Note: the PDK is modified. The flow below ran on IHP SG13G2 with a modified .lib file, in which the cells' delays, pin capacitances and power were randomly rescaled. The results are therefore not those of the original IHP SG13G2. The other PDK files (.lef, .gds, wire RC) are unchanged.

$ cat config.mk
export PLATFORM = ihp-sg13g2
export DESIGN_NAME = relay_guard_multi
export DESIGN_NICKNAME = d
export VERILOG_FILES = /design/src/rtl/relay_guard_multi.sv
export SDC_FILE = /design/constraint.sdc
export NUM_CORES = 1
export LEC_CHECK = 0
export ABC_AREA = 0
export BUFFER_PORTS_ARGS = -buffer_cell sg13g2_buf_2
export CORE_MARGIN = 24
export CORE_UTILIZATION = 32
export CTS_BUF_LIST = sg13g2_buf_8 sg13g2_buf_16
export DETAILED_ROUTE_END_ITERATION = 10
export LIB_FILES = /design/modified/sg13g2_stdcell_typ_1p20V_25C.lib
export PLACE_DENSITY = 0.49
export SLEW_MARGIN = 20
export SYNTH_ARGS = -nofsm -noshare
export SYNTH_HDL_FRONTEND = slang
export SYNTH_SLANG_ARGS = --single-unit
$ cat constraint.sdc
create_clock -name clk_16ms -period 13.2 [get_ports clk_16ms]
set_clock_uncertainty 0.2 [all_clocks]
set_input_delay 2.64 -clock clk_16ms [delete_from_list [all_inputs] [get_ports clk_16ms]]
set_output_delay 2.64 -clock clk_16ms [all_outputs]
set_load 0.02 [all_outputs]
$ cat src/rtl/relay_guard_multi.sv
// Multi-channel sensor-deviation guard: per-channel trip / retry-wait / lockout FSM driving one relay each.
// Build macro RELAY_GUARD_DEBOUNCE_EN adds a DEB_N-sample fail debounce in MONITOR (default: single-sample trip).
module relay_guard_multi #(
  parameter int N_CH        = 4,
  parameter int SEN_W       = 10,
  parameter int WAIT_TICKS  = 312,
  parameter int MAX_RETRY   = 3,
  parameter int CLEAR_TICKS = 625,
  parameter int DEB_N       = 3
) (
  input  logic                    clk_16ms,
  input  logic                    rst,
  input  logic                    enable,
  input  logic [N_CH*SEN_W-1:0]   sen,
  input  logic [N_CH*SEN_W-1:0]   sen_ref,
  input  logic [SEN_W-1:0]        threshold,
  input  logic [N_CH-1:0]         clr_lockout,
  output logic [N_CH-1:0]         relay_out,
  output logic [N_CH-1:0]         lockout,
  output logic [N_CH*4-1:0]       retry_cnt,
  output logic                    any_fault
);

  localparam logic [2:0] ST_IDLE    = 3'd0;
  localparam logic [2:0] ST_MONITOR = 3'd1;
  localparam logic [2:0] ST_TRIP    = 3'd2;
  localparam logic [2:0] ST_WAIT    = 3'd3;
  localparam logic [2:0] ST_LOCKOUT = 3'd4;

  localparam int WT_W = $clog2(WAIT_TICKS + 1);
  localparam int HC_W = $clog2(CLEAR_TICKS + 1);

  localparam logic [WT_W-1:0] WAIT_LAST  = WT_W'(WAIT_TICKS - 1);
  localparam logic [WT_W-1:0] WT_ONE     = WT_W'(1);
  localparam logic [HC_W-1:0] CLEAR_LAST = HC_W'(CLEAR_TICKS - 1);
  localparam logic [HC_W-1:0] CLEAR_TOP  = HC_W'(CLEAR_TICKS);
  localparam logic [HC_W-1:0] HC_ONE     = HC_W'(1);
  localparam logic [3:0]      RETRY_MAX  = 4'(MAX_RETRY);

  function automatic logic [SEN_W-1:0] abs_diff(input logic [SEN_W-1:0] a,
                                                input logic [SEN_W-1:0] b);
    if (a >= b) return a - b;
    else        return b - a;
  endfunction

  logic [N_CH-1:0] relay_nxt_vec_s;
  logic            any_fault_r;

  genvar gi;
  generate
    for (gi = 0; gi < N_CH; gi++) begin : g_ch
      logic [2:0]       state_r, state_nxt_s;
      logic [WT_W-1:0]  wait_tmr_r, wait_nxt_s;
      logic [HC_W-1:0]  healthy_r, healthy_nxt_s;
      logic [3:0]       retry_r, retry_nxt_s;
      logic             relay_r, relay_nxt_s;
      logic             lock_r, lock_nxt_s;
      logic [SEN_W-1:0] diff_s;
      logic             fail_s;
      logic             trip_req_s;

      assign diff_s = abs_diff(sen[gi*SEN_W +: SEN_W], sen_ref[gi*SEN_W +: SEN_W]);
      assign fail_s = (diff_s > threshold);

`ifdef RELAY_GUARD_DEBOUNCE_EN
      localparam int DB_W = (DEB_N > 1) ? $clog2(DEB_N) : 1;
      localparam logic [DB_W-1:0] DEB_LAST = DB_W'(DEB_N - 1);
      localparam logic [DB_W-1:0] DB_ONE   = DB_W'(1);
      logic [DB_W-1:0] deb_r;

      assign trip_req_s = fail_s && (deb_r == DEB_LAST);

      // Consecutive-fail counter; any non-MONITOR cycle or healthy sample zeroes it.
      always_ff @(posedge clk_16ms or posedge rst) begin
        if (rst) begin
          deb_r <= '0;
        end else if ((state_r == ST_MONITOR) && enable && fail_s && !trip_req_s) begin
          deb_r <= deb_r + DB_ONE;
        end else begin
          deb_r <= '0;
        end
      end
`else
      // DEB_N only matters to the debounced build; any legal value (>=1) leaves this a plain fail.
      assign trip_req_s = fail_s & (DEB_N > 0);
`endif

      // Next-state and next-output computation for this channel.
      always_comb begin
        state_nxt_s   = state_r;
        relay_nxt_s   = relay_r;
        lock_nxt_s    = lock_r;
        retry_nxt_s   = retry_r;
        wait_nxt_s    = wait_tmr_r;
        healthy_nxt_s = healthy_r;
        case (state_r)
          ST_IDLE: begin
            relay_nxt_s   = 1'b0;
            lock_nxt_s    = 1'b0;
            wait_nxt_s    = '0;
            healthy_nxt_s = '0;
            if (enable) state_nxt_s = ST_MONITOR;
            else        state_nxt_s = ST_IDLE;
          end
          ST_MONITOR: begin
            if (!enable) begin
              state_nxt_s   = ST_IDLE;
              relay_nxt_s   = 1'b0;
              wait_nxt_s    = '0;
              healthy_nxt_s = '0;
            end else if (trip_req_s) begin
              state_nxt_s   = ST_TRIP;
              relay_nxt_s   = 1'b1;
              wait_nxt_s    = '0;
              healthy_nxt_s = '0;
              if (retry_r != 4'hF) retry_nxt_s = retry_r + 4'd1;
              else                 retry_nxt_s = retry_r;
            end else if (fail_s) begin
              healthy_nxt_s = '0;
            end else if (healthy_r >= CLEAR_LAST) begin
              // Long healthy run forgives earlier trips; counter parks at the top.
              healthy_nxt_s = CLEAR_TOP;
              retry_nxt_s   = 4'd0;
            end else begin
              healthy_nxt_s = healthy_r + HC_ONE;
            end
          end
          ST_TRIP: begin
            if (!enable) begin
              state_nxt_s = ST_IDLE;
              relay_nxt_s = 1'b0;
              wait_nxt_s  = '0;
            end else begin
              state_nxt_s = ST_WAIT;
              relay_nxt_s = 1'b1;
              wait_nxt_s  = '0;
            end
          end
          ST_WAIT: begin
            if (!enable) begin
              state_nxt_s = ST_IDLE;
              relay_nxt_s = 1'b0;
              wait_nxt_s  = '0;
            end else if (wait_tmr_r == WAIT_LAST) begin
              wait_nxt_s = '0;
              if (retry_r == RETRY_MAX) begin
                state_nxt_s = ST_LOCKOUT;
                relay_nxt_s = 1'b1;
                lock_nxt_s  = 1'b1;
              end else begin
                state_nxt_s   = ST_MONITOR;
                relay_nxt_s   = 1'b0;
                healthy_nxt_s = '0;
              end
            end else begin
              wait_nxt_s = wait_tmr_r + WT_ONE;
            end
          end
          ST_LOCKOUT: begin
            if (clr_lockout[gi]) begin
              state_nxt_s = ST_IDLE;
              relay_nxt_s = 1'b0;
              lock_nxt_s  = 1'b0;
              retry_nxt_s = 4'd0;
            end else begin
              state_nxt_s = ST_LOCKOUT;
              relay_nxt_s = 1'b1;
              lock_nxt_s  = 1'b1;
            end
          end
          default: begin
            state_nxt_s   = ST_IDLE;
            relay_nxt_s   = 1'b0;
            lock_nxt_s    = 1'b0;
            wait_nxt_s    = '0;
            healthy_nxt_s = '0;
          end
        endcase
      end

      // Channel state and output registers.
      always_ff @(posedge clk_16ms or posedge rst) begin
        if (rst) begin
          state_r    <= ST_IDLE;
          relay_r    <= 1'b0;
          lock_r     <= 1'b0;
          retry_r    <= 4'd0;
          wait_tmr_r <= '0;
          healthy_r  <= '0;
        end else begin
          state_r    <= state_nxt_s;
          relay_r    <= relay_nxt_s;
          lock_r     <= lock_nxt_s;
          retry_r    <= retry_nxt_s;
          wait_tmr_r <= wait_nxt_s;
          healthy_r  <= healthy_nxt_s;
        end
      end

      assign relay_nxt_vec_s[gi]   = relay_nxt_s;
      assign relay_out[gi]         = relay_r;
      assign lockout[gi]           = lock_r;
      assign retry_cnt[gi*4 +: 4]  = retry_r;
    end
  endgenerate

  // Summary fault flag registered from next relay values so it tracks relay_out exactly.
  always_ff @(posedge clk_16ms or posedge rst) begin
    if (rst) any_fault_r <= 1'b0;
    else     any_fault_r <= |relay_nxt_vec_s;
  end

  assign any_fault = any_fault_r;

endmodule

$ cat ihp-sg13g2_excerpts/config.mk
# Some lines of ihp-sg13g2/config.mk
# The design's config.mk overrides what is set with ?=.
export DONT_USE_CELLS += \
sg13g2_lgcp_1 \
sg13g2_sighold \
sg13g2_slgcp_1 \
sg13g2_dfrbp_2
export IO_PLACER_V ?= Metal2
export IO_PLACER_H ?= Metal3
export CORE_MARGIN ?= 17.5
export PLACE_DENSITY ?= 0.65
export MIN_ROUTING_LAYER    ?= Metal2
export MAX_ROUTING_LAYER    ?= Metal5
$ cat ihp-sg13g2_excerpts/tech.lef
# Some lines of ihp-sg13g2/lef/sg13g2_tech.lef
LAYER Metal1
  TYPE ROUTING ;
  DIRECTION HORIZONTAL ;
  PITCH 0.42 ;
  WIDTH 0.16 ;
END Metal1
LAYER Metal2
  TYPE ROUTING ;
  DIRECTION VERTICAL ;
  PITCH 0.48 ;
  WIDTH 0.20 ;
END Metal2
LAYER Metal3
  TYPE ROUTING ;
  DIRECTION HORIZONTAL ;
  PITCH 0.42 ;
  WIDTH 0.20 ;
END Metal3
LAYER Metal4
  TYPE ROUTING ;
  DIRECTION VERTICAL ;
  PITCH 0.48 ;
  WIDTH 0.20 ;
END Metal4
LAYER Metal5
  TYPE ROUTING ;
  DIRECTION HORIZONTAL ;
  PITCH 0.42 ;
  WIDTH 0.20 ;
END Metal5
# Some lines of ihp-sg13g2/lef/sg13g2_stdcell.lef
SITE CoreSite
  CLASS CORE ;
  SIZE 0.48 BY 3.78 ;
END CoreSite
$ cat ihp-sg13g2_excerpts/setRC.tcl
# Some lines of ihp-sg13g2/setRC.tcl
# kohm/um and pF/um, for estimates until the routed wires are extracted.
set_layer_rc -layer Metal2 -resistance 2.53519E-03 -capacitance 1.69121E-04
set_layer_rc -layer Metal3 -resistance 1.54329E-03 -capacitance 1.82832E-04
set_layer_rc -layer Metal4 -resistance 6.31424E-04 -capacitance 1.66454E-04
set_layer_rc -layer Metal5 -resistance 6.84051E-04 -capacitance 8.57431E-05
set_wire_rc -signal -resistance 2.07259E-03 -capacitance 1.73072E-04
set_wire_rc -clock -resistance 2.48603E-03 -capacitance 1.44812E-04
$ cat ihp-sg13g2_excerpts/modified/cells.lib
/* Modified .lib (not the original IHP SG13G2 values) */
/* An excerpt, not the whole library; the values are the modified ones that the flow read. Cells:
   for some kinds of gate, the type with the most total area after synthesis (run 1). It also covers
   part of the worst setup path after layout (run 1). Some of that path's arcs have their delay
   table, with only the index points near the path's slews and loads. Where several tables fit an
   arc's edges, the slowest sets its delay; tables that set no delay on this path are left out. The
   other tables are samples, cut to their first index points. Other cells, attributes and tables are
   omitted. */
/* /design/modified/sg13g2_stdcell_typ_1p20V_25C.lib (modified) */
library (sg13g2_stdcell_typ_1p20V_25C) {
  delay_model : table_lookup;
  capacitive_load_unit (1,pf);
  leakage_power_unit : "1pW";
  time_unit : "1ns";
  voltage_unit : "1V";
  nom_voltage : 1.2;
  power_lut_template (POWER_7x7ds1) {
    variable_1 : input_transition_time;
    variable_2 : total_output_net_capacitance;
  }
  lu_table_template (TIMING_DELAY_7x7ds1) {
    variable_1 : input_net_transition;
    variable_2 : total_output_net_capacitance;
  }
  power_lut_template (passive_POWER_7x1ds1) {
    variable_1 : input_transition_time;
  }
  cell (sg13g2_a21oi_1) {
    area : 9.072;
    cell_leakage_power : 93.8711;
    pin (Y) {
      direction : "output";
      function : "!((A1*A2)+B1)";
    }
    pin (A1) {
      direction : "input";
      capacitance : 0.00346601;
      rise_capacitance : 0.00343381;
      fall_capacitance : 0.00349821;
    }
    pin (A2) {
      direction : "input";
      capacitance : 0.00350691;
      rise_capacitance : 0.00356019;
      fall_capacitance : 0.00345363;
    }
    pin (B1) {
      direction : "input";
      capacitance : 0.00331003;
      rise_capacitance : 0.00339112;
      fall_capacitance : 0.00322896;
    }
  }
  cell (sg13g2_a221oi_1) {
    area : 14.5152;
    pin (Y) {
      direction : "output";
      function : "!((A1*A2)+(B1*B2)+C1)";
      timing () {
        related_pin : "A1";
        timing_sense : negative_unate;
        timing_type : combinational;
        when : "(A2 * B1 * !B2 * !C1)";
        cell_rise (TIMING_DELAY_7x7ds1) {
          index_1 ("0.3294, 0.6408, 1.263");
          index_2 ("0.0234, 0.039");
          values ( \
            "0.41803, 0.563665", \
            "0.490043, 0.644727", \
            "0.597726, 0.772886" \
          );
        }
      }
    }
    pin (A1) {
      direction : "input";
      capacitance : 0.00341153;
      rise_capacitance : 0.00338244;
      fall_capacitance : 0.00344063;
    }
    pin (A2) {
      direction : "input";
      capacitance : 0.00345284;
      rise_capacitance : 0.00350837;
      fall_capacitance : 0.00339732;
    }
    pin (B1) {
      direction : "input";
      capacitance : 0.00336321;
      rise_capacitance : 0.00335364;
      fall_capacitance : 0.00337278;
    }
    pin (B2) {
      direction : "input";
      capacitance : 0.00347368;
      rise_capacitance : 0.00354804;
      fall_capacitance : 0.00339933;
    }
    pin (C1) {
      direction : "input";
      capacitance : 0.00328429;
      rise_capacitance : 0.00337338;
      fall_capacitance : 0.00319519;
    }
  }
  cell (sg13g2_and2_1) {
    area : 9.072;
    cell_leakage_power : 134.858;
    pin (X) {
      direction : "output";
      function : "(A*B)";
    }
    pin (A) {
      direction : "input";
      capacitance : 0.0029748;
      rise_capacitance : 0.00297691;
      fall_capacitance : 0.00297267;
    }
    pin (B) {
      direction : "input";
      capacitance : 0.00296726;
      rise_capacitance : 0.00302971;
      fall_capacitance : 0.00290481;
    }
  }
  cell (sg13g2_and4_2) {
    area : 16.3296;
    pin (X) {
      direction : "output";
      function : "(A*B*C*D)";
      timing () {
        related_pin : "C";
        timing_sense : positive_unate;
        timing_type : combinational;
        cell_fall (TIMING_DELAY_7x7ds1) {
          index_1 ("0.0966, 0.174, 0.3294");
          index_2 ("0.001, 0.0468, 0.078");
          values ( \
            "0.156664, 0.240999, 0.285582", \
            "0.194565, 0.281158, 0.325755", \
            "0.251657, 0.343711, 0.388399" \
          );
        }
      }
    }
    pin (A) {
      direction : "input";
      capacitance : 0.00277719;
      rise_capacitance : 0.00276699;
      fall_capacitance : 0.00278741;
    }
    pin (B) {
      direction : "input";
      capacitance : 0.00291632;
      rise_capacitance : 0.00296211;
      fall_capacitance : 0.00287054;
    }
    pin (C) {
      direction : "input";
      capacitance : 0.00291376;
      rise_capacitance : 0.00297038;
      fall_capacitance : 0.00285713;
    }
    pin (D) {
      direction : "input";
      capacitance : 0.00292161;
      rise_capacitance : 0.00298924;
      fall_capacitance : 0.00285397;
    }
  }
  cell (sg13g2_buf_1) {
    area : 7.2576;
    cell_leakage_power : 109.214;
    pin (X) {
      direction : "output";
      function : "A";
      internal_power () {
        related_pin : "A";
        rise_power (POWER_7x7ds1) {
          index_1 ("0.0186, 0.0966, 0.174");
          index_2 ("0.001, 0.0234, 0.039");
          values ( \
            "0.00885735, 0.00949285, 0.00947653", \
            "0.00843673, 0.00895762, 0.00907666", \
            "0.00849561, 0.00887773, 0.00889109" \
          );
        }
      }
    }
    pin (A) {
      direction : "input";
      capacitance : 0.00230866;
      rise_capacitance : 0.00233858;
      fall_capacitance : 0.00227873;
    }
  }
  cell (sg13g2_buf_2) {
    area : 9.072;
    pin (X) {
      direction : "output";
      function : "A";
      timing () {
        related_pin : "A";
        timing_sense : positive_unate;
        timing_type : combinational;
        cell_fall (TIMING_DELAY_7x7ds1) {
          index_1 ("0.0186, 0.0966, 0.174");
          index_2 ("0.001, 0.0468");
          values ( \
            "0.0860773, 0.172821", \
            "0.137233, 0.22581", \
            "0.170867, 0.262129" \
          );
        }
      }
    }
    pin (A) {
      direction : "input";
      capacitance : 0.00267165;
      rise_capacitance : 0.00271626;
      fall_capacitance : 0.00262703;
    }
  }
  cell (sg13g2_dfrbpq_1) {
    area : 48.9888;
    cell_leakage_power : 265.468;
    pin (Q) {
      direction : "output";
      function : "IQ";
      timing () {
        related_pin : "CLK";
        timing_sense : non_unate;
        timing_type : rising_edge;
        cell_rise (TIMING_DELAY_7x7ds1) {
          index_1 ("0.0186, 0.0966, 0.174");
          index_2 ("0.001, 0.0234");
          values ( \
            "0.207895, 0.294669", \
            "0.257864, 0.345404", \
            "0.292004, 0.379383" \
          );
        }
      }
    }
    pin (CLK) {
      direction : "input";
      capacitance : 0.00282507;
      rise_capacitance : 0.00302874;
      fall_capacitance : 0.00258746;
      internal_power () {
        rise_power (passive_POWER_7x1ds1) {
          index_1 ("0.0186, 0.0966");
          values ( \
            "0.0151341, 0.0146049" \
          );
        }
      }
    }
    pin (D) {
      direction : "input";
      capacitance : 0.00144801;
      rise_capacitance : 0.00143772;
      fall_capacitance : 0.00145831;
    }
    pin (RESET_B) {
      direction : "input";
      capacitance : 0.00518839;
      rise_capacitance : 0.00519852;
      fall_capacitance : 0.00517995;
    }
    ff (IQ,IQN) {
      clear : "RESET_B'";
      clocked_on : "CLK";
      next_state : "D";
    }
  }
  cell (sg13g2_inv_1) {
    area : 5.4432;
    cell_leakage_power : 49.7725;
    pin (Y) {
      direction : "output";
      function : "!(A)";
      timing () {
        related_pin : "A";
        timing_sense : negative_unate;
        timing_type : combinational;
        cell_rise (TIMING_DELAY_7x7ds1) {
          index_1 ("0.0186, 0.0966");
          index_2 ("0.001, 0.0234");
          values ( \
            "0.0240607, 0.0993294", \
            "0.0466051, 0.149033" \
          );
        }
      }
    }
    pin (A) {
      direction : "input";
      capacitance : 0.00341227;
      rise_capacitance : 0.00347385;
      fall_capacitance : 0.00335069;
    }
  }
  cell (sg13g2_mux2_1) {
    area : 18.144;
    cell_leakage_power : 142.877;
    pin (X) {
      direction : "output";
      function : "(!S*A0)+(S*A1)";
      timing () {
        related_pin : "A0";
        timing_sense : positive_unate;
        timing_type : combinational;
        cell_rise (TIMING_DELAY_7x7ds1) {
          index_1 ("0.0186, 0.0966");
          index_2 ("0.001, 0.0234");
          values ( \
            "0.0902045, 0.170837", \
            "0.130753, 0.211765" \
          );
        }
      }
    }
    pin (A0) {
      direction : "input";
      capacitance : 0.00344788;
      rise_capacitance : 0.00350053;
      fall_capacitance : 0.00339522;
    }
    pin (A1) {
      direction : "input";
      capacitance : 0.00357692;
      rise_capacitance : 0.00362936;
      fall_capacitance : 0.00352448;
    }
    pin (S) {
      direction : "input";
      capacitance : 0.00626238;
      rise_capacitance : 0.00631977;
      fall_capacitance : 0.006205;
    }
  }
  cell (sg13g2_nand2_1) {
    area : 7.2576;
    cell_leakage_power : 44.6851;
    pin (Y) {
      direction : "output";
      function : "!(A*B)";
    }
    pin (A) {
      direction : "input";
      capacitance : 0.00288593;
      rise_capacitance : 0.00292764;
      fall_capacitance : 0.00284422;
    }
    pin (B) {
      direction : "input";
      capacitance : 0.00297812;
      rise_capacitance : 0.00309603;
      fall_capacitance : 0.0028602;
    }
  }
  cell (sg13g2_nand2b_1) {
    area : 9.072;
    pin (Y) {
      direction : "output";
      function : "!(!A_N*B)";
      timing () {
        related_pin : "A_N";
        timing_sense : positive_unate;
        timing_type : combinational;
        cell_fall (TIMING_DELAY_7x7ds1) {
          index_1 ("0.0186, 0.0966");
          index_2 ("0.001, 0.0234, 0.039");
          values ( \
            "0.113397, 0.287222, 0.403205", \
            "0.171693, 0.346591, 0.462853" \
          );
        }
      }
    }
    pin (A_N) {
      direction : "input";
      capacitance : 0.00224218;
      rise_capacitance : 0.0022721;
      fall_capacitance : 0.00221226;
    }
    pin (B) {
      direction : "input";
      capacitance : 0.00302537;
      rise_capacitance : 0.00314371;
      fall_capacitance : 0.00290704;
    }
  }
  cell (sg13g2_nor2_1) {
    area : 7.2576;
    cell_leakage_power : 40.6325;
    pin (Y) {
      direction : "output";
      function : "!(A+B)";
      timing () {
        related_pin : "A";
        timing_sense : negative_unate;
        timing_type : combinational;
        cell_rise (TIMING_DELAY_7x7ds1) {
          index_1 ("0.0186, 0.0966, 0.174");
          index_2 ("0.001, 0.0234, 0.039");
          values ( \
            "0.0566297, 0.233438, 0.35464", \
            "0.0885743, 0.275454, 0.397063", \
            "0.105932, 0.312115, 0.435275" \
          );
        }
      }
    }
    pin (A) {
      direction : "input";
      capacitance : 0.00285824;
      rise_capacitance : 0.00283145;
      fall_capacitance : 0.00288503;
    }
    pin (B) {
      direction : "input";
      capacitance : 0.00274392;
      rise_capacitance : 0.0028132;
      fall_capacitance : 0.00267462;
    }
  }
  cell (sg13g2_o21ai_1) {
    area : 9.072;
    cell_leakage_power : 96.2464;
    pin (Y) {
      direction : "output";
      function : "!((A1+A2)*B1)";
      timing () {
        related_pin : "B1";
        timing_sense : negative_unate;
        timing_type : combinational;
        when : "(!A1 * A2)";
        cell_rise (TIMING_DELAY_7x7ds1) {
          index_1 ("0.6408, 1.263");
          index_2 ("0.0234, 0.039");
          values ( \
            "0.377501, 0.484911", \
            "0.513476, 0.663162" \
          );
        }
      }
      internal_power () {
        related_pin : "B1";
        rise_power (POWER_7x7ds1) {
          index_1 ("0.0186, 0.0966");
          index_2 ("0.001, 0.0234");
          values ( \
            "0.00308979, 0.00402677", \
            "0.00280998, 0.00359615" \
          );
        }
      }
    }
    pin (A1) {
      direction : "input";
      capacitance : 0.00397843;
      rise_capacitance : 0.00408773;
      fall_capacitance : 0.00386913;
    }
    pin (A2) {
      direction : "input";
      capacitance : 0.00394191;
      rise_capacitance : 0.0041625;
      fall_capacitance : 0.00372132;
    }
    pin (B1) {
      direction : "input";
      capacitance : 0.00378736;
      rise_capacitance : 0.00389355;
      fall_capacitance : 0.00368118;
    }
  }
  cell (sg13g2_or3_1) {
    area : 12.7008;
    cell_leakage_power : 71.9346;
    pin (X) {
      direction : "output";
      function : "(A+B+C)";
    }
    pin (A) {
      direction : "input";
      capacitance : 0.00217915;
      rise_capacitance : 0.00218804;
      fall_capacitance : 0.00217027;
    }
    pin (B) {
      direction : "input";
      capacitance : 0.00212321;
      rise_capacitance : 0.00215408;
      fall_capacitance : 0.00209234;
    }
    pin (C) {
      direction : "input";
      capacitance : 0.00201859;
      rise_capacitance : 0.00209949;
      fall_capacitance : 0.0019377;
    }
  }
  cell (sg13g2_or4_1) {
    area : 14.5152;
    pin (X) {
      direction : "output";
      function : "(A+B+C+D)";
      timing () {
        related_pin : "C";
        timing_sense : positive_unate;
        timing_type : combinational;
        cell_rise (TIMING_DELAY_7x7ds1) {
          index_1 ("0.174, 0.3294, 0.6408");
          index_2 ("0.001, 0.0234");
          values ( \
            "0.156033, 0.239529", \
            "0.20164, 0.288655", \
            "0.264018, 0.360209" \
          );
        }
      }
    }
    pin (A) {
      direction : "input";
      capacitance : 0.00217379;
      rise_capacitance : 0.00218486;
      fall_capacitance : 0.00216273;
    }
    pin (B) {
      direction : "input";
      capacitance : 0.00209761;
      rise_capacitance : 0.00212709;
      fall_capacitance : 0.00206813;
    }
    pin (C) {
      direction : "input";
      capacitance : 0.00207009;
      rise_capacitance : 0.00211291;
      fall_capacitance : 0.00202727;
    }
    pin (D) {
      direction : "input";
      capacitance : 0.00200112;
      rise_capacitance : 0.00208872;
      fall_capacitance : 0.00191353;
    }
  }
  cell (sg13g2_xnor2_1) {
    area : 14.5152;
    pin (Y) {
      direction : "output";
      function : "!(A^B)";
      timing () {
        related_pin : "B";
        timing_sense : positive_unate;
        timing_type : combinational;
        when : "A";
        cell_fall (TIMING_DELAY_7x7ds1) {
          index_1 ("0.0186, 0.0966, 0.174");
          index_2 ("0.001, 0.0234, 0.039, 0.0648");
          values ( \
            "0.0820115, 0.186037, 0.258566, 0.379428", \
            "0.118512, 0.225288, 0.298068, 0.418813", \
            "0.142213, 0.250308, 0.323062, 0.443872" \
          );
        }
      }
    }
    pin (A) {
      direction : "input";
      capacitance : 0.00697102;
      rise_capacitance : 0.00701218;
      fall_capacitance : 0.00692986;
    }
    pin (B) {
      direction : "input";
      capacitance : 0.0063095;
      rise_capacitance : 0.00633592;
      fall_capacitance : 0.00628309;
    }
  }
  cell (sg13g2_xor2_1) {
    area : 14.5152;
    cell_leakage_power : 105.346;
    pin (X) {
      direction : "output";
      function : "(A^B)";
    }
    pin (A) {
      direction : "input";
      capacitance : 0.00712413;
      rise_capacitance : 0.00720893;
      fall_capacitance : 0.00703933;
    }
    pin (B) {
      direction : "input";
      capacitance : 0.00636816;
      rise_capacitance : 0.00646879;
      fall_capacitance : 0.00626752;
    }
  }
}
The following results are with the modified .lib, not the original.
Word level (Yosys, flattened, before mapping)
Index checks and enable logic that the tools add are counted.

Flip-flop bits (word level): 113. Bits in latches: 0. RAM bits: 0. Bits in read-only memories: 0. Input port bits: 97. Output and inout port bits: 25. Word-level logic and storage cells: 325. Memories kept: 0.

$add $sub $neg: 20. $mul: 0. Div/mod/pow operators: 0. $lt $le $gt $ge: 12. Equal/unequal tests: 68. Shift operators: 0. Muxes and demuxes: 151. Bitwise gates (word level): 12. Reduce and logical (&&, ||, !) cells: 37.

Operators with widths (count): $mux W10 (28); $mux W9 (16); $pmux W10 S3 (4); $pmux W9 S3 (4); $mux W4 (20); $sub A10 B10 Y10 (8); $mux W3 (24); $pmux W3 S5 (4); $ne A2 B2 Y1 const B (24); $ne A3 B3 Y1 const B (16); $add A10 B1 Y10 const B (4); $ge A10 B10 Y1 (4); $ge A10 B10 Y1 const B (4); $gt A10 B10 Y1 (4); $mux W1 (38); $add A9 B1 Y9 const B (4); $eq A9 B9 Y1 const B (4); $pmux W4 S2 (4); $reduce_and A4 Y1 (8); $eq A3 B2 Y1 const B (8); $reduce_and A5 Y1 (4); $add A4 B1 Y4 const B (4); $eq A4 B2 Y1 const B (4); $ne A4 B4 Y1 const B (4); other kinds (11) (54).

Longest topological paths before layout
Gate-level depths: netlist (run 1).

Word-level depth: 7. Gate-level depth with buffers: 24. Gate-level depth less buffers: 15.

Worst setup path before layout (run 1)
Ideal clock, no wire load.

Path kind: in2reg. Start: input port sen[0]. End: register g_ch[0].healthy_r[3]. Setup time: 0.169 ns. Arrival: 6.203 ns. Path slack: 6.629 ns. Stages: 23. Buffers on the path: 8. Cell sequence: buf_16 nand2b_1 buf_4 a221oi_1 or4_1 buf_8 nand4_1 buf_4 o21ai_1 buf_8 buf_16 mux2_1 and2_1 o21ai_1 nand4_1 and4_2 a22oi_1 nand3_1 buf_4 a221oi_1 buf_8 nand4_1 a21oi_1.

Cells in the longest elaborated chain, start to end: 6. Elaborated cells between the ends (all ways): 8.

RTL lines: start: declaration (line 14) `input logic [N_CH*SEN_W-1:0] sen,`; $sub A10 B10 Y10, or another cell as far along (line 43) `else return b - a;`; $mux W10 (*) (line 42) `if (a >= b) return a - b;`; $gt A10 B10 Y1 (*) (line 63) `assign fail_s = (diff_s > threshold);`; $mux W10 (*) (line 111) `end else if (trip_req_s) begin`; $mux W10 (*) (line 106) `if (!enable) begin`; $pmux W10 S3 (*) (line 96) `case (state_r)`; end signal: assignment (line 196) `healthy_r <= healthy_nxt_s;`; end: declaration (line 54) `logic [HC_W-1:0] healthy_r, healthy_nxt_s;`.

Every way passes the cells marked *; elsewhere a longest branch is shown, timed or not. A chain may end at the register's enable or synchronous reset.

Worst setup path in the final report (run 1)
Ends and elaborated chain as after synthesis.

The excerpt's cells in the synthesized netlist (run 1)
Cells by type: dfrbpq_1 (count 113, area 5535.7 um^2); o21ai_1 (count 151, area 1369.9 um^2); buf_1 (count 181, area 1313.6 um^2); a21oi_1 (count 136, area 1233.8 um^2); nor2_1 (count 149, area 1081.4 um^2); nand2_1 (count 147, area 1066.9 um^2); inv_1 (count 127, area 691.3 um^2); mux2_1 (count 38, area 689.5 um^2); nand2b_1 (count 74, area 671.3 um^2); a221oi_1 (count 39, area 566.1 um^2); xor2_1 (count 29, area 420.9 um^2); and2_1 (count 46, area 417.3 um^2); xnor2_1 (count 27, area 391.9 um^2); buf_2 (count 30, area 272.2 um^2); or3_1 (count 21, area 266.7 um^2); or4_1 (count 13, area 188.7 um^2); and4_2 (count 1, area 16.3 um^2); types not in the excerpt (18) (count 505, area 5481.2 um^2); total (count 1827, area 21674.7 um^2).

Cell delays on the worst setup path of the routed design (run 1)
Extracted parasitics: loads include the wires, and delays are computed at the effective capacitance, not at the whole load.

Path kind: in2reg. Input arrival: 2.6400 ns.

Arcs: buf_2 (arc A to X, edges fall to fall, wire delay to the input 0.0000 ns, slew at the input 0.0001 ns, load capacitance 0.0204 pF, cell delay 0.1104 ns); nand2b_1 (arc A_N to Y, edges fall to fall, wire delay to the input 0.0002 ns, slew at the input 0.0600 ns, load capacitance 0.0243 pF, cell delay 0.3252 ns); a221oi_1 (arc B2 to Y, edges fall to rise, wire delay to the input 0.0002 ns, slew at the input 0.2682 ns, load capacitance 0.0127 pF, cell delay 0.3031 ns); or4_1 (arc C to X, edges rise to rise, wire delay to the input 0.0001 ns, slew at the input 0.2443 ns, load capacitance 0.0143 pF, cell delay 0.2272 ns); nand4_1 (arc C to Y, edges rise to fall, wire delay to the input 0.0002 ns, slew at the input 0.0895 ns, load capacitance 0.0323 pF, cell delay 0.6411 ns); o21ai_1 (arc B1 to Y, edges fall to rise, wire delay to the input 0.0005 ns, slew at the input 0.6829 ns, load capacitance 0.0274 pF, cell delay 0.4149 ns); buf_1 (arc A to X, edges rise to rise, wire delay to the input 0.0002 ns, slew at the input 0.3474 ns, load capacitance 0.0266 pF, cell delay 0.3018 ns); buf_1 (arc A to X, edges rise to rise, wire delay to the input 0.0002 ns, slew at the input 0.1638 ns, load capacitance 0.0293 pF, cell delay 0.2598 ns); a22oi_1 (arc A2 to Y, edges rise to fall, wire delay to the input 0.0003 ns, slew at the input 0.1775 ns, load capacitance 0.0072 pF, cell delay 0.1368 ns); xnor2_1 (arc B to Y, edges fall to fall, wire delay to the input 0.0000 ns, slew at the input 0.0864 ns, load capacitance 0.0260 pF, cell delay 0.2323 ns); a21oi_2 (arc A2 to Y, edges fall to rise, wire delay to the input 0.0004 ns, slew at the input 0.1992 ns, load capacitance 0.0115 pF, cell delay 0.1392 ns); nand4_1 (arc B to Y, edges rise to fall, wire delay to the input 0.0001 ns, slew at the input 0.0970 ns, load capacitance 0.0035 pF, cell delay 0.2138 ns); and4_2 (arc C to X, edges fall to fall, wire delay to the input 0.0000 ns, slew at the input 0.2116 ns, load capacitance 0.0152 pF, cell delay 0.2354 ns); a22oi_1 (arc B2 to Y, edges fall to rise, wire delay to the input 0.0002 ns, slew at the input 0.0546 ns, load capacitance 0.0166 pF, cell delay 0.1628 ns); nand3_1 (arc C to Y, edges rise to fall, wire delay to the input 0.0002 ns, slew at the input 0.1790 ns, load capacitance 0.0264 pF, cell delay 0.4884 ns); a221oi_1 (arc A1 to Y, edges fall to rise, wire delay to the input 0.0007 ns, slew at the input 0.4429 ns, load capacitance 0.0372 pF, cell delay 0.5761 ns); nand4_1 (arc D to Y, edges rise to fall, wire delay to the input 0.0007 ns, slew at the input 0.5398 ns, load capacitance 0.0040 pF, cell delay 0.3723 ns); a21oi_1 (arc A2 to Y, edges fall to rise, wire delay to the input 0.0000 ns, slew at the input 0.2186 ns, load capacitance 0.0034 pF, cell delay 0.1277 ns).

Arrival: 7.9127 ns. Data required time: 13.3753 ns. Path slack: 5.4626 ns.

The following results are with the modified .lib, not the original.
==> results of run 1 <==
-- state kept, by name, indices dropped and copies added, names as in the netlist --
name             cells
g_ch.state_r        12
g_ch.lock_r          4
g_ch.wait_tmr_r     36
g_ch.relay_r         4
g_ch.healthy_r      40
any_fault            1
g_ch.retry_r        16
-- area by class of cell --
type / instances / area [um^2]
sequential: 113 / 5540
timing repair buffer: 194 / 1630
clock inverter: 15 / 81.6
inverter: 127 / 691
fill: 4532 / 43900
multi-input combinational: 1357 / 13500
clock buffer: 49 / 1500
-- worst register-to-register path: stages, from the launching register on --
cell	delay, ns
dfrbpq_1	0.32
nand2_1	0.15
nor4_1	0.35
and3_1	0.40
nand3b_1	0.26
a22oi_1	0.22
buf_1	0.30
inv_1	0.21
nor3_1	0.19
a21oi_1	0.07
o21ai_1	0.10
-- power groups by stage --
stage	Sequential (mW)	Clock (mW)	Combinational, mW
after global routing	0.741	0.742	0.444
final	0.735	0.714	0.402
after detailed placement	0.743	0	0.403
after global placement	0.743	0	0.401
after floorplan	0.735	0	0.342
after CTS	0.736	0.720	0.405
-- per-layer routing --
layer / track usage (%) / wire [um] / up-vias
Metal4: 0.0270 / 848 / 0
Metal2: 16.1 / 25900 / 5480
Metal5: 0 / 0 / -
Metal3: 10.8 / 21500 / 183
Metal1: - / - / 6356
-- logic make-up (layout without fill, tap and decap cells) --
group / count (synthesis) / after routing / share of synthesized area (%)
xor+xnor: 56 / 56 / 3.75
buf+inv: 357 / 385 / 12.2
simple gates: 817 / 817 / 33.9
flops: 113 / 113 / 25.5
mux: 39 / 39 / 3.36
compound gates: 445 / 445 / 21.2
-- worst min path at each step --
stage | cells past startpoint | slack (ns) | to
after floorplan | 2 | 0.15 | g_ch[3].healthy_r[9]
after global placement | 1 | 0.14 | g_ch[3].state_r[0]
after detailed placement | 1 | 0.15 | g_ch[3].state_r[0]
after CTS | 1 | 0.16 | g_ch[3].state_r[0]
after global routing | 1 | 0.18 | g_ch[3].state_r[0]
final | 1 | 0.16 | g_ch[3].state_r[0]
-- cell usage after synthesis, types with 55 or more instances --
cell | number | share of area (%)
buf_1 | 181 | 6.1
o21ai_1 | 151 | 6.3
nor2_1 | 149 | 5.0
nand2_1 | 147 | 4.9
a21oi_1 | 136 | 5.7
inv_1 | 127 | 3.2
dfrbpq_1 | 113 | 26
nand3_1 | 86 | 3.6
nor3_1 | 80 | 3.3
nand2b_1 | 74 | 3.1
a21o_1 | 66 | 3.9
nor2b_1 | 55 | 2.3
-- metrics by stage --
stage                     std cells  hold slack, ns  total power [mW]  utilization (%)  setup WS [ns]
after CTS                      1855           0.158              1.86             34.3           5.54
final                          1855           0.157              1.85             34.3           5.46
after global routing           1855           0.184              1.93             34.3           4.98
after detailed placement       1791           0.145              1.15             31.9           4.96
after floorplan                1827           0.149              1.08                -           6.63
after global placement         1791           0.144              1.14             31.9           5.05
-- placed cells by master, fill, tap and decap left out, types with 46 or more instances in the layout --
| master | instances |
|---|---|
| buf_2 | 121 |
| nand4_1 | 51 |
| nand3_1 | 86 |
| a21o_1 | 66 |
| buf_1 | 73 |
| nor2_1 | 149 |
| dfrbpq_1 | 113 |
| a21oi_1 | 136 |
| nor3_1 | 80 |
| nor2b_1 | 55 |
| nand2_1 | 147 |
| a22oi_1 | 51 |
| and2_1 | 46 |
| nand2b_1 | 74 |
| o21ai_1 | 151 |
| inv_1 | 142 |
==> results.ini, run 1 <==
[worst_setup_path]
critical_path.most_common_cell=nand4_1
cp.arrival_ns=7.91
startpoint=sen[0]
crit_fanout=8
cp_top_family=simple AND/OR/NAND/NOR gates
cp.depth=18
reg2reg_to=g_ch[2].healthy_r[2]
crit_slowest_cell=nand4_1
ff2ff_setup_slack_ns=10.25
crit_buf_inv=3
critPathCaptureType=flop
setup.worst_path.end=g_ch[0].healthy_r[3]
r2r.worst_path.cells=10
max_stage_delay_ns=0.64
required_ns=13.38
timing.rr.start=g_ch[2].wait_tmr_r[5]
crit_type=input pin to flop
cp-start-kind=input pin
crit_chain=buf_2, nand2b_1, a221oi_1, or4_1, nand4_1, o21ai_1, buf_1, buf_1, a22oi_1, xnor2_1, a21oi_2, nand4_1, and4_2, a22oi_1, nand3_1, a221oi_1, nand4_1, a21oi_1

[power]
p_clk_share_pct=38.6
p_int_mw=1.45
switching_share_pct=21.3
seqPwrFrac_pct=39.7
p_per_area_nw_per_um2=80.7
switchingPower_mw=0.395
p_leak_nw=1730
combPwrFrac_pct=21.7
peakVddDrop_v=0.00239

[global_route]
grt_start_max_net_pins=17
grt_overflow=0
grt_pass1_vias=12000
grt_pass1_wl_mm=76.1
grtUsageTotal_pct=6.60
antenna_found_initial=0

[synth]
syn_nets=1924
synth_area_per_cell_um2=11.9
syn_inst=1827
ys_ff_latch=113
synth_area_um2=21700
synth-seq-area-share_pct=25.5
ys_types=35
yosysWarnings=1
synth_flop_cell=dfrbpq_1

[cts]
cts_sinks=113
clockBufferDepth=3
cts_setup_buffers=0
clockRootBuffer=buf_8
cts_resized=0
cts_hold_buffers=0
clk_latency_ns=0.55
clk_pin_slew_worst_paths_ns=0.03
cts-buffers-inserted=49
cts_tree=built
cts_max_level=5

[route]
wl_per_cell_um=26.0
route.detailed.drc=0
num_vias=12000
drtIter0Drc=618
viasPerCell=6.48
dr.pass1.iters=4
wl_mm=48.3
ant_nets=0

[cells_and_area]
layout.nets=1939
postLayoutCellArea_um2=22900
layout-drive-gt1-share_pct=9.54
syn2layout_area_growth_pct=5.78
diodes=0

[floorplan]
core_um2=66900
rows=68
nWellTaps=0
io_pins=122
dieArea_um2=95000
die_w_um=308
start_util_pct=32.4
die_h_um=308

[timing]
maxSlewViolCount=0
fmax_ghz=0.129
drv_fanout=1
finalSetupViolCount=0
grt_setup_unrepaired=no
min_period_ns=7.74
period_share_pct=58.6
relSlewSlack_pct=72.8
tightest_slew_ns=0.683
final.setup.tns_ns=0
finalHoldViolCount=0

[place]
placed_area_um2=21300
dp_hpwl_mm=39.4
portBuffers=121
gp_congestion=0.496

[run_status]
violations=max-fanout violations
outcome=finished with violations

[hold_path]
hp-class=flop to flop
hold_start=g_ch[3].state_r[0]

[run]
max-cap-violations=0

Note: power is estimated with default switching activity, not from simulation.
==> run 2, diff against run 1 <==
--- a/config.mk
+++ b/config.mk
@@ -12,7 +12,7 @@
 export CTS_BUF_LIST = sg13g2_buf_8 sg13g2_buf_16
 export DETAILED_ROUTE_END_ITERATION = 10
 export LIB_FILES = /design/modified/sg13g2_stdcell_typ_1p20V_25C.lib
-export PLACE_DENSITY = 0.49
+export PLACE_DENSITY = 0.5
 export SLEW_MARGIN = 20
 export SYNTH_ARGS = -nofsm -noshare
 export SYNTH_HDL_FRONTEND = slang
==> constraint.sdc (replaced) <==
create_clock -name clk_16ms -period 6.89 [get_ports clk_16ms]
set_clock_uncertainty 0.2 [all_clocks]
set_input_delay 1.378 -clock clk_16ms [delete_from_list [all_inputs] [get_ports clk_16ms]]
set_output_delay 1.378 -clock clk_16ms [all_outputs]
set_load 0.02 [all_outputs]
The following results are with the modified .lib, not the original.
==> results.ini, run 2 (synthesis gave the netlist of run 1 again) <==
[run_status]
outcome=finished with violations
violations=max-fanout violations

[place]
dp_hpwl_mm=39.3  ; -0.15%
gp_congestion=0.488  ; -1.6%
portBuffers=121  ; unchanged
post-place-cells=1797  ; +0.34%
dpl_worst_slack_ns=0.497  ; -4.47 ns

[timing]
min_period_ns=5.88
finalHoldViolCount=0  ; unchanged
maxSlewViolCount=0  ; unchanged
fmax_ghz=0.170
setup_ws_ns=1.01  ; -4.45 ns
final.setup.tns_ns=0  ; unchanged
finalSetupViolCount=0  ; unchanged
grt_setup_unrepaired=no
relSlewSlack_pct=76.4  ; +3.7 points
tightest_slew_ns=0.591  ; -0.0923 ns
holdWs_ns=0.180  ; +0.0234 ns
period_share_pct=85.3
drv_fanout=1  ; unchanged

[worst_setup_path]
crit_slowest_cell=a221oi_1
crit_type=input pin to flop
reg2reg_to=g_ch[0].healthy_r[2]
required_ns=7.07  ; -6.31 ns
crit_chain=buf_2, nor2b_1, nor3_2, a221oi_1, o21ai_1, o21ai_1, buf_1, nor4_1, nor4_2, a21o_1, nand4_1, and4_2, a22oi_1, nand3_1, a221oi_1, nand4_1, a21oi_1
ff2ff_setup_slack_ns=4.04  ; -6.21 ns
critPathCaptureType=flop
cp-start-kind=input pin
r2r.worst_path.cells=10  ; unchanged
crit_fanout=8  ; unchanged
timing.rr.start=g_ch[0].wait_tmr_r[0]
max_stage_delay_ns=0.56  ; -0.08 ns
cp.arrival_ns=6.06  ; -1.85 ns

[route]
wl_per_cell_um=26.1  ; +0.28%
route.detailed.drc=0  ; unchanged
ant_nets=0  ; unchanged
drtIter0Drc=598  ; -3.2%
wl_mm=48.6  ; +0.61%
dr.pass1.iters=4  ; unchanged
viasPerCell=6.47  ; -0.21%
num_vias=12000  ; +0.11%

[run]
max-cap-violations=0  ; unchanged

[cells_and_area]
reg_top3=g_ch.healthy_r: 40 flops, g_ch.wait_tmr_r: 36 flops, g_ch.retry_r: 16 flops
multiInputGateArea_um2=13500  ; unchanged
layout-drive-gt1-share_pct=9.56  ; +0.023 points
diodes=0  ; unchanged
largest_reg_flops=40  ; unchanged
final_cell_mix=o21ai_1, nor2_1, nand2_1, inv_1, a21oi_1
top_register=g_ch.healthy_r
regArea_um2=5540  ; unchanged
fillCellCount=4526  ; -0.13%
layout.cells.non_filler=1861  ; +0.32%
syn2layout_area_growth_pct=5.99
final_common_cell=o21ai_1
layout.nets=1945  ; +0.31%

[floorplan]
core_um2=66900  ; unchanged
rows=68  ; unchanged
die_w_um=308  ; unchanged
nWellTaps=0  ; unchanged
dieArea_um2=95000  ; unchanged
io_pins=122  ; unchanged
die_h_um=308  ; unchanged
start_util_pct=32.4  ; unchanged

[global_route]
grt_pass1_wl_mm=76.8  ; +0.90%
grt_pass1_vias=12200  ; +1.9%
grt_start_max_net_pins=17  ; unchanged
grt_overflow=0  ; unchanged
antenna_found_initial=0  ; unchanged
grtUsageTotal_pct=6.66  ; +0.065 points

[hold_path]
hold_path_depth=1  ; unchanged
hp-class=flop to flop
hold_start=g_ch[3].state_r[0]
worstHoldEndpoint=g_ch[3].state_r[0]

[power]
p_leak_nw=1730  ; +0.12%
p_per_area_nw_per_um2=155  ; +92%
peakVddDrop_v=0.00523  ; +120%

[cts]
clockBufferDepth=3  ; unchanged
clk_latency_ns=0.56  ; about the same
cts_setup_buffers=0  ; unchanged
clk_pin_slew_worst_paths_ns=0.03  ; about the same
cts_sinks=113  ; unchanged
cts-buffers-inserted=49  ; unchanged
clockRootBuffer=buf_8
cts_resized=0  ; unchanged
cts_hold_buffers=0  ; unchanged
cts_max_level=5  ; unchanged
cts_tree=built

-- run 2: cell types whose count changed in the layout (fill, tap and decap cells not counted) --
cell,previous run,this run
buf_1,73,78
buf_2,121,122
-- run 2: how the worst max path moves through the flow --
| stage | end | slack [ns] | start |
|---|---|---|---|
| 3_5_place_dp | g_ch[0].healthy_r[3] | 0.50 | sen[6] |
| 2_1_floorplan | g_ch[0].healthy_r[3] | 1.58 | sen[0] |
| 4_1_cts | g_ch[0].healthy_r[3] | 1.07 | sen[6] |
| 5_1_grt | g_ch[0].healthy_r[3] | 0.58 | sen[6] |
| 3_3_place_gp | g_ch[0].healthy_r[3] | 0.64 | sen[6] |
| 6_report | g_ch[0].healthy_r[3] | 1.01 | sen[6] |
-- run 2: stage by stage --
step	power [mW]	area [um^2]	util (%)
2_1_floorplan	2.06	21700	-
3_3_place_gp	2.20	21400	32.0
3_5_place_dp	2.20	21400	32.0
4_1_cts	3.58	23000	34.4
5_1_grt	3.70	23000	34.4
6_report	3.56	23000	34.4
-- run 2: per-layer routing --
metal | share of wire, % | wire length (um) | vias up | global-route usage, %
Metal5 | 0 | 0 | - | 0
Metal4 | 1.9 | 916 | 0 | 0.0360
Metal3 | 45 | 22100 | 195 | 11.2
Metal2 | 53 | 25600 | 5472 | 15.9
Metal1 | - | - | 6365 | -
-- run 2: worst max-delay path: cells and delay by family --
family,cells,cell delay (ns)
buffers and inverters,2,0.38
AO/OA/AOI/OAI,7,2.10
AND/OR/NAND/NOR,8,2.20
-- run 2: area by class of cell --
cell class	instances	share of cell area (%)
clock buffer	49	6.55
clock inverter	15	0.355
inverter	127	3.01
multi-input combinational	1357	58.7
sequential	113	24.1
timing repair buffer	200	7.28
-- run 2: power breakdown --
group | switching (mW) | internal, mW
clock | 0.287 | 1.08
combinational | 0.414 | 0.360
sequential | 0.0657 | 1.35
total | 0.766 | 2.79
==> run 3, diff against run 2 <==
--- a/config.mk
+++ b/config.mk
@@ -8,12 +8,13 @@
 export ABC_AREA = 0
 export BUFFER_PORTS_ARGS = -buffer_cell sg13g2_buf_2
 export CORE_MARGIN = 24
-export CORE_UTILIZATION = 32
+export CORE_UTILIZATION = 56
 export CTS_BUF_LIST = sg13g2_buf_8 sg13g2_buf_16
 export DETAILED_ROUTE_END_ITERATION = 10
+export HOLD_SLACK_MARGIN = 0.12
 export LIB_FILES = /design/modified/sg13g2_stdcell_typ_1p20V_25C.lib
-export PLACE_DENSITY = 0.5
-export SLEW_MARGIN = 20
+export PLACE_DENSITY = 0.8
+export SLEW_MARGIN = 15
 export SYNTH_ARGS = -nofsm -noshare
 export SYNTH_HDL_FRONTEND = slang
 export SYNTH_SLANG_ARGS = --single-unit
The following results are with the modified .lib, not the original.
==> results.ini, run 3 (synthesis gave the netlist of run 1 again) <==
[cells_and_area]
layout.nets=1939  ; -0.31%
syn2layout_area_growth_pct=5.79
top_register=g_ch.healthy_r
final_cell_mix=o21ai_1, nor2_1, nand2_1, inv_1, a21oi_1
postLayoutCellArea_um2=22900  ; -0.19%
diodes=0  ; unchanged
fillCellCount=2093  ; -54%
largest_reg_flops=40  ; unchanged
final_common_cell=o21ai_1
reg_top3=g_ch.healthy_r: 40 flops, g_ch.wait_tmr_r: 36 flops, g_ch.retry_r: 16 flops
layout-drive-gt1-share_pct=9.60  ; +0.031 points

[floorplan]
die_h_um=245  ; -21%
dieArea_um2=59900  ; -37%
die_w_um=245  ; -21%
nWellTaps=0  ; unchanged
rows=51  ; -25%
io_pins=122  ; unchanged
core_um2=37800  ; -43%
start_util_pct=57.3  ; +25 points

[global_route]
grt_pass1_vias=12000  ; -1.7%
antenna_found_initial=0  ; unchanged
grt_start_max_net_pins=17  ; unchanged
grt_overflow=0  ; unchanged
grtUsageTotal_pct=9.89  ; +3.2 points
grt_pass1_wl_mm=72.8  ; -5.2%

[power]
p_leak_nw=667  ; -62%
total_power_mw=3.54  ; -0.54%
peakVddDrop_v=0.00345  ; -34%
p_per_area_nw_per_um2=154  ; -0.35%

[cts]
cts_sinks=113  ; unchanged
cts_setup_buffers=0  ; unchanged
cts_resized=0  ; unchanged
clk_pin_slew_worst_paths_ns=0.03  ; about the same
cts_max_level=5  ; unchanged
clockRootBuffer=buf_8
clk_latency_ns=0.55  ; about the same
clockBufferDepth=3  ; unchanged
cts-buffers-inserted=49  ; unchanged
cts_tree=built
cts_hold_buffers=0  ; unchanged

[route]
wl_per_cell_um=24.2  ; -7.1%
drtIter0Drc=1068  ; +79%
viasPerCell=6.84  ; +5.9%
num_vias=12700  ; +5.5%
route.detailed.drc=0  ; unchanged
wl_mm=45.0  ; -7.4%
ant_nets=0  ; unchanged
dr.pass1.iters=5  ; +1

[timing]
min_period_ns=5.76  ; -0.112 ns
final.setup.tns_ns=0  ; unchanged
fmax_ghz=0.173  ; +2.0%
relSlewSlack_pct=79.8  ; +3.4 points
finalSetupViolCount=0  ; unchanged
period_share_pct=83.7  ; -1.6 points
holdWs_ns=0.198  ; +0.0182 ns
grt_setup_unrepaired=no
maxSlewViolCount=0  ; unchanged
finalHoldViolCount=0  ; unchanged
drv_fanout=1  ; unchanged
tightest_slew_ns=0.506  ; -0.0848 ns

[worst_setup_path]
cp-start-kind=input pin
crit_fanout=8  ; unchanged
required_ns=7.07  ; about the same
crit_type=input pin to flop
cp.arrival_ns=5.94  ; -0.12 ns
critPathCaptureType=flop
r2r.worst_path.cells=10  ; unchanged

[place]
dp_hpwl_mm=36.0  ; -8.6%
portBuffers=121  ; unchanged
placed_area_um2=21300  ; -0.20%
gp_congestion=0.520  ; +6.5%

[run_status]
violations=max-fanout violations
outcome=finished with violations

[hold_path]
hold_path_depth=2  ; +1
hp-class=flop to flop

[run]
max-cap-violations=0  ; unchanged

[run 3: changes by cell type in the layout (fill, tap and decap cells not counted), sizes merged]
cell	before	now
buf	249	243
[run 3: worst max-delay path, cell delays in order]
cell and delay, ns:
buf_2 0.12, nand2b_1 0.36, a221oi_1 0.31, or4_1 0.23, nand4_1 0.22, buf_1 0.24
o21ai_1 0.09, buf_1 0.29, nor4_1 0.16, nor4_2 0.28, a21o_1 0.19, nand4_1 0.20
and4_2 0.24, a22oi_1 0.16, nand3_1 0.45, a221oi_1 0.55, nand4_1 0.37, a21oi_1 0.12
[run 3: worst paths after layout]
path / startpoint / to / slack, ns
worst max-delay path: sen[0] / g_ch[0].healthy_r[3] / 1.13
worst min-delay path: g_ch[2].healthy_r[4] / g_ch[2].healthy_r[4] / 0.20
worst max register to register: g_ch[3].wait_tmr_r[7] / g_ch[3].healthy_r[9] / 3.90
worst min register to register: g_ch[2].healthy_r[4] / g_ch[2].healthy_r[4] / 0.20
max in group asynchronous: rst / g_ch[1].wait_tmr_r[2] / 3.86
min in group asynchronous: rst / g_ch[2].relay_r / 1.11
[run 3: per-stage QoR]
stage / cells / util, % / setup WS, ns
floorplan: 1827 / - / 1.58
global placement: 1791 / 56.4 / 0.786
detailed placement: 1791 / 56.4 / 0.599
CTS: 1855 / 60.6 / 1.18
global route: 1855 / 60.6 / 0.610
finish: 1855 / 60.6 / 1.13
[run 3: per-layer routing]
metal,track usage (%),routed length (um),part of all wire (%)
Metal4,0.440,2920,6.5
Metal3,14.7,18800,42
Metal5,0,40,0.089
Metal2,25.7,23200,52
[run 3: final cells by class]
| class | count | area [um^2] | area share (%) |
|---|---|---|---|
| multi-input combinational | 1357 | 13500 | 58.8 |
| sequential | 113 | 5540 | 24.1 |
| timing repair buffer | 194 | 1630 | 7.10 |
| clock buffer | 49 | 1500 | 6.56 |
| inverter | 127 | 691 | 3.01 |
| clock inverter | 15 | 81.6 | 0.356 |
[run 3: where the power goes]
| part | total (mW) | switching (mW) | internal [mW] |
|---|---|---|---|
| Sequential | 1.41 | 0.0652 | 1.35 |
| Clock | 1.36 | 0.278 | 1.08 |
| Combinational | 0.765 | 0.408 | 0.358 |
